File: config.mk
export PLATFORM = ihp-sg13g2
export DESIGN_NAME = regfile
export DESIGN_NICKNAME = d
export VERILOG_FILES = /design/src/rtl/regfile_pkg.sv /design/src/rtl/regfile_read_port.sv /design/src/rtl/regfile.sv
export SDC_FILE = /design/constraint.sdc
export NUM_CORES = 2
export LEC_CHECK = 0
export ABC_AREA = 1
export BUFFER_PORTS_ARGS = -buffer_cell sg13g2_buf_4
export CELL_PAD_IN_SITES_DETAIL_PLACEMENT = 0
export CELL_PAD_IN_SITES_GLOBAL_PLACEMENT = 1
export CORE_ASPECT_RATIO = 1.25
export CORE_MARGIN = 24
export CORE_UTILIZATION = 30
export CTS_CLUSTER_SIZE = 6
export DETAILED_ROUTE_END_ITERATION = 12
export PLACE_DENSITY_LB_ADDON = 0.1
export SYNTH_ARGS = -nofsm -noshare
export SYNTH_HDL_FRONTEND = slang
export SYNTH_SLANG_ARGS = --single-unit
File: constraint.sdc
create_clock -name clk_in -period 21.7 [get_ports clk_in]
set_clock_uncertainty 0.2 [all_clocks]
set_input_delay 2.17 -clock clk_in [delete_from_list [all_inputs] [get_ports clk_in]]
set_output_delay 2.17 -clock clk_in [all_outputs]
set_load 0.01 [all_outputs]
File: src/rtl/regfile_pkg.sv
// Shared sizing definitions for the register file, ROB and reservation stations.
package regfile_pkg;
  localparam int ROB_WIDTH = 4;
  localparam int ROB_SIZE  = 1 << ROB_WIDTH;
  localparam int REG_NUM   = 32;
  localparam int REG_IDX_W = 5;
  localparam int XLEN      = 32;
endpackage

File: src/rtl/regfile_read_port.sv
// Combinational operand resolve for one source port: x0, committed value,
// same-cycle commit bypass, ROB search result, or a pending tag.
module regfile_read_port
  import regfile_pkg::*;
#(
  parameter int ROB_WIDTH = regfile_pkg::ROB_WIDTH
) (
  input  logic [REG_IDX_W-1:0] i_src,
  input  logic                 i_busy,
  input  logic [ROB_WIDTH-1:0] i_dep,
  input  logic [XLEN-1:0]      i_reg_val,
  input  logic                 i_commit_valid,
  input  logic [ROB_WIDTH-1:0] i_commit_rob_id,
  input  logic [XLEN-1:0]      i_commit_val,
  input  logic                 i_search_ready,
  input  logic [XLEN-1:0]      i_search_val,
  output logic [XLEN-1:0]      o_val,
  output logic                 o_has_dep,
  output logic [ROB_WIDTH-1:0] o_dep
);

  logic w_bypass;

  assign w_bypass = i_commit_valid && (i_commit_rob_id == i_dep);

  always_comb begin
    o_val     = '0;
    o_has_dep = 1'b0;
    if (i_src == '0) begin
      o_val = '0;
    end else if (!i_busy) begin
      o_val = i_reg_val;
    end else if (w_bypass) begin
      o_val = i_commit_val;
    end else if (i_search_ready) begin
      o_val = i_search_val;
    end else begin
      o_has_dep = 1'b1;
    end
  end

  assign o_dep = i_dep;

endmodule

File: src/rtl/regfile.sv
// Architectural register file with rename tags: resolves issue operands,
// records destination tags, absorbs ROB commits and drops renames on flush.
module regfile
  import regfile_pkg::*;
#(
  parameter int ROB_WIDTH = regfile_pkg::ROB_WIDTH
) (
  input  logic                 clk_in,
  input  logic                 rst_in,
  input  logic                 rdy_in,
  input  logic                 clear,
  input  logic                 dec_ready,
  input  logic [4:0]           dec_rs1,
  input  logic [4:0]           dec_rs2,
  input  logic [4:0]           dec_rd,
  input  logic [ROB_WIDTH-1:0] dec_rob_id,
  output logic [31:0]          val1,
  output logic [31:0]          val2,
  output logic                 has_dep1,
  output logic                 has_dep2,
  output logic [ROB_WIDTH-1:0] dep1,
  output logic [ROB_WIDTH-1:0] dep2,
  output logic [ROB_WIDTH-1:0] search_rob_id_1,
  output logic [ROB_WIDTH-1:0] search_rob_id_2,
  input  logic                 search_ready_1,
  input  logic                 search_ready_2,
  input  logic [31:0]          search_val_1,
  input  logic [31:0]          search_val_2,
  input  logic                 commit_valid,
  input  logic [ROB_WIDTH-1:0] commit_rob_id,
  input  logic [4:0]           commit_reg_id,
  input  logic [31:0]          commit_val
);

  logic [XLEN-1:0]      r_regs [REG_NUM];
  logic [REG_NUM-1:0]   r_busy;
  logic [ROB_WIDTH-1:0] r_dep  [REG_NUM];

  logic w_commit_wr;
  logic w_issue_wr;

  assign w_commit_wr = commit_valid && (commit_reg_id != '0);
  assign w_issue_wr  = dec_ready && !clear && (dec_rd != '0);

  // Operands see pre-issue state, so an instruction never waits on its own rd.
  assign search_rob_id_1 = r_dep[dec_rs1];
  assign search_rob_id_2 = r_dep[dec_rs2];

  regfile_read_port #(.ROB_WIDTH(ROB_WIDTH)) u_rp1 (
    .i_src           (dec_rs1),
    .i_busy          (r_busy[dec_rs1]),
    .i_dep           (r_dep[dec_rs1]),
    .i_reg_val       (r_regs[dec_rs1]),
    .i_commit_valid  (commit_valid),
    .i_commit_rob_id (commit_rob_id),
    .i_commit_val    (commit_val),
    .i_search_ready  (search_ready_1),
    .i_search_val    (search_val_1),
    .o_val           (val1),
    .o_has_dep       (has_dep1),
    .o_dep           (dep1)
  );

  regfile_read_port #(.ROB_WIDTH(ROB_WIDTH)) u_rp2 (
    .i_src           (dec_rs2),
    .i_busy          (r_busy[dec_rs2]),
    .i_dep           (r_dep[dec_rs2]),
    .i_reg_val       (r_regs[dec_rs2]),
    .i_commit_valid  (commit_valid),
    .i_commit_rob_id (commit_rob_id),
    .i_commit_val    (commit_val),
    .i_search_ready  (search_ready_2),
    .i_search_val    (search_val_2),
    .o_val           (val2),
    .o_has_dep       (has_dep2),
    .o_dep           (dep2)
  );

  // Statement order sets priority: commit busy-release, then flush, then issue.
  always_ff @(posedge clk_in or posedge rst_in) begin
    if (rst_in) begin
      r_busy <= '0;
      for (int i = 0; i < REG_NUM; i++) begin
        r_regs[i] <= '0;
        r_dep[i]  <= '0;
      end
    end else if (rdy_in) begin
      if (w_commit_wr) begin
        r_regs[commit_reg_id] <= commit_val;
        if (r_busy[commit_reg_id] && (r_dep[commit_reg_id] == commit_rob_id)) begin
          r_busy[commit_reg_id] <= 1'b0;
        end
      end
      if (clear) begin
        r_busy <= '0;
      end else if (w_issue_wr) begin
        r_busy[dec_rd] <= 1'b1;
        r_dep[dec_rd]  <= dec_rob_id;
      end
    end
  end

endmodule

==> impl_metrics.csv <==
group,metric,value,unit
logic_synthesis,post_synth.cell_area_avg,14.1,sq um
sta,drv_slew,0,
hold_path,holdPathStages,2,
logic_synthesis,ys_top_cells_by_area,"dfrbpq_1 44%, o21ai_1 14%, nand2_1 9.4%",
power_and_ir_drop,psw,1410,uW
die,fp.dieH,781,um
sta,fmax,0.112,GHz
logic_synthesis,synth.yosys.seq_area_share,43.7,%
logic_synthesis,synth_net_count,9257,
finish,filler_cell_count,28700,
die,die_area,495000,sq um
drt,routedWlPerCell,49.5,um
clock_tree,cts_max_path_buffers,4,
global_routing,first_global_vias,70100,
logic_synthesis,synth.cell_area,129000,sq um
clock_tree,cts.htree.levels,5,
logic_synthesis,yosys_warnings,1,
finish,register_area,56200,sq um
power_and_ir_drop,leakage,18.5,uW
outcome,result_of_the_run,"finished with violations",
die,num_rows,193,
power_and_ir_drop,peakVddDrop,1100,uV
clock_tree,clk-insertion-delay-late,470,ps
power_and_ir_drop,power.density,45.9,nW/um^2
power_and_ir_drop,pwr-share-comb,11.0,%
sta,final_period_minus_worst_setup_slack,8920,ps
sta,final.setup.worst_slack,12780,ps
die,die-width,634,um
sta,timing_hold_violations_final,0,
hold_path,path_type_of_the_worst_min_delay_path,"reg2reg",
die,coreArea,428000,sq um
clock_tree,clk_transition_reported_paths,20,ps
die,initial_core_util,30.1,%
die,well_tap_count,0,
power_and_ir_drop,power_switching_share,21.7,%
sta,worst_slew_margin_rel,49.0,%
finish,share_of_cells_above_drive_strength_1,7.90,%
setup_path,crit_path_start_kind,"primary input",
power_and_ir_drop,p_clk_share,37.4,%
finish,finish.net_count,10100,
clock_tree,cts_stage_hold_buffer_count,0,
logic_synthesis,yosys_cell_types,33,
clock_tree,tritoncts,"done",
job,maxCapViolCount,0,
drt,drt-vias-per-instance,7.39,
drt,dr_total_vias,73700,
drt,drt_drc_violations_left,0,
sta,drv_fanout,2,
placement,routabilityCongestion,0.502,
sta,rsz0062_at_grt,"no",
global_routing,antenna_violations_before_repair,16,
logic_synthesis,postSynthRegisterBits,1148,
setup_path,data_required_time_at_the_worst_endpoint,19330,ps
sta,post-route-period-util,41.1,%
logic_synthesis,post_synth_inst_count,9125,
placement,place.detailed.hpwl,391000,um
drt,drt.antenna.violating_nets,0,
clock_tree,cts_repair_resize_count,0,
finish,multi_input_area,58100,sq um
logic_synthesis,synth_top_area_share,43.7,%
clock_tree,numCtsBuffers,241,
sta,tns,0,ps
die,top_level_ports,214,
placement,number_of_i_o_port_buffers,213,
outcome,violated_checks,"max-fanout violations",
setup_path,timing.critical_path.to_type,"output pin",
setup_path,crit_fanout,8,
global_routing,grt.overflow.total,0,
global_routing,grt_use_total,12.4,%
sta,setup_viol_count_final,0,
finish,syn2layout_area_growth,9.86,%
clock_tree,postCtsSetupRepairBufs,0,
global_routing,grt_first_pass_wirelength,669000,um
clock_tree,cts_root_buffer,"buf_16",
setup_path,critical_path_arrival,6550,ps
clock_tree,cts_num_sinks,1148,
global_routing,maximum_number_of_pins_on_one_net_before_global_route_repair,17,
drt,wl,494000,um
sta,timing_worst_slew_pin_value,1280,ps
drt,drt-pass1-iter-count,5,
logic_synthesis,synth_area_leader_cell,"dfrbpq_1",
power_and_ir_drop,sequential_cell_fraction_of_total_power,51.6,%
placement,dpl_worst_slack,12800,ps
drt,initialDrtViolationCount,5990,
power_and_ir_drop,power_report.internal_total,5060,uW
setup_path,critPathKind,"in2out",
setup_path,worstRegToRegCells,16,
==> cell usage after synthesis <==
cell type and number:
nor2_1 361, and3_1 2, a21oi_2 10, mux2_1 46, buf_2 338, nor2b_2 36
nor3_2 33, nand3_1 502, nand3b_1 6, a221oi_1 233, nand4_1 53, o21ai_1 1978
inv_2 8, buf_8 99, nor2_2 120, inv_4 6, inv_1 524, nor3_1 39
nand2b_2 17, inv_8 5, nand2_1 1668, a21o_1 75, dfrbpq_1 1148, buf_4 155
nor2b_1 40, buf_16 23, and2_1 25, a21oi_1 762, xnor2_1 5, a22oi_1 151
nand2b_1 194, nand2_2 96, buf_1 367
==> state kept, by name, indices dropped and copies added (netlist names) <==
signal / count
r_busy: 32
r_dep: 124
r_regs: 992
==> cells in the final DEF (no fill, tap or decap), drive strengths merged, types with 6 or more instances in the layout <==
| cell | count |
|---|---|
| o21ai | 1978 |
| buf | 1831 |
| nand2 | 1764 |
| dfrbpq | 1148 |
| a21oi | 772 |
| inv | 544 |
| nand3 | 502 |
| nor2 | 481 |
| a221oi | 233 |
| nand2b | 211 |
| a22oi | 151 |
| nor2b | 76 |
| a21o | 75 |
| nor3 | 72 |
| nand4 | 53 |
| mux2 | 46 |
| and2 | 25 |
| nand3b | 6 |
==> through the flow <==
step | util (%) | cells | hold WS, ps | total power [uW] | instance area [sq um]
after detailed placement | 30.5 | 9732 | 80.8 | 4080 | 131000
after floorplan | - | 9125 | 67.5 | 3880 | 129000
after global placement | 30.5 | 9732 | 78.5 | 4070 | 131000
after global routing | 33.1 | 9975 | 97.5 | 6670 | 141000
final | 33.1 | 9977 | 85.8 | 6490 | 142000
after CTS | 33.1 | 9975 | 88.7 | 6470 | 141000
==> worst max-delay path, stage by stage <==
cell	delay (ps)
buf_4	100
buf_1	190
buf_1	200
nor2_2	230
buf_1	210
buf_1	250
buf_1	180
buf_1	150
buf_1	180
a21oi_1	100
nand3_1	70
nand3_1	90
nand2_1	70
nand2_1	70
inv_2	60
nor2_1	40
nor2_1	80
nand3_1	720
buf_1	250
buf_1	230
buf_1	220
buf_1	200
buf_1	160
nor2_2	80
nor2_2	50
nor2b_2	60
buf_4	100
==> area by class of cell <==
cell class | instances | share of cell area (%)
multi-input combinational | 6452 | 41.1
sequential | 1148 | 39.7
timing repair buffer | 1589 | 9.24
clock buffer | 242 | 7.74
inverter | 543 | 2.17
antenna | 2 | 0.00769
clock inverter | 1 | 0.00385
==> power by group through the flow <==
stage	registers [uW]	logic, uW	clock network, uW
CTS	3350	710	2410
detailed placement	3370	707	0
floorplan	3410	470	0
global route	3370	790	2510
finish	3350	713	2430
global placement	3370	704	0
==> worst paths after layout <==
kind | start | end | slack (ps)
min in group asynchronous | rst_in | r_regs[734] | 1780
max in group asynchronous | rst_in | r_regs[561] | 16890
hold reg to reg | r_regs[914] | r_regs[914] | 90
setup reg to reg | r_dep[84] | r_busy[9] | 19490
setup / recovery | dec_rs2[2] | val2[13] | 12780
hold / removal | r_regs[914] | r_regs[914] | 90
==> per-layer routing <==
metal   routed length (um)  global-route usage, %  vias to the layer above
Metal1                   -                      -                    33600
Metal2              251000                   31.0                    36800
Metal3              209000                   19.0                     3261
Metal4               33400                  0.946                       68
Metal5                 643                      0                        -
==> kinds of logic (layout without fill, tap and decap cells) <==
| kind of cell | after synthesis | after routing | synth area share [%] |
|---|---|---|---|
| other cells | 0 | 2 | 0 |
| flops | 1148 | 1148 | 43.7 |
| simple gates | 3192 | 3192 | 20.4 |
| compound gates | 3209 | 3209 | 24.0 |
| buf+inv | 1525 | 2375 | 11.2 |
| mux | 46 | 46 | 0.648 |
| xor+xnor | 5 | 5 | 0.0563 |
No activity file was read; power rests on OpenSTA's default activity.
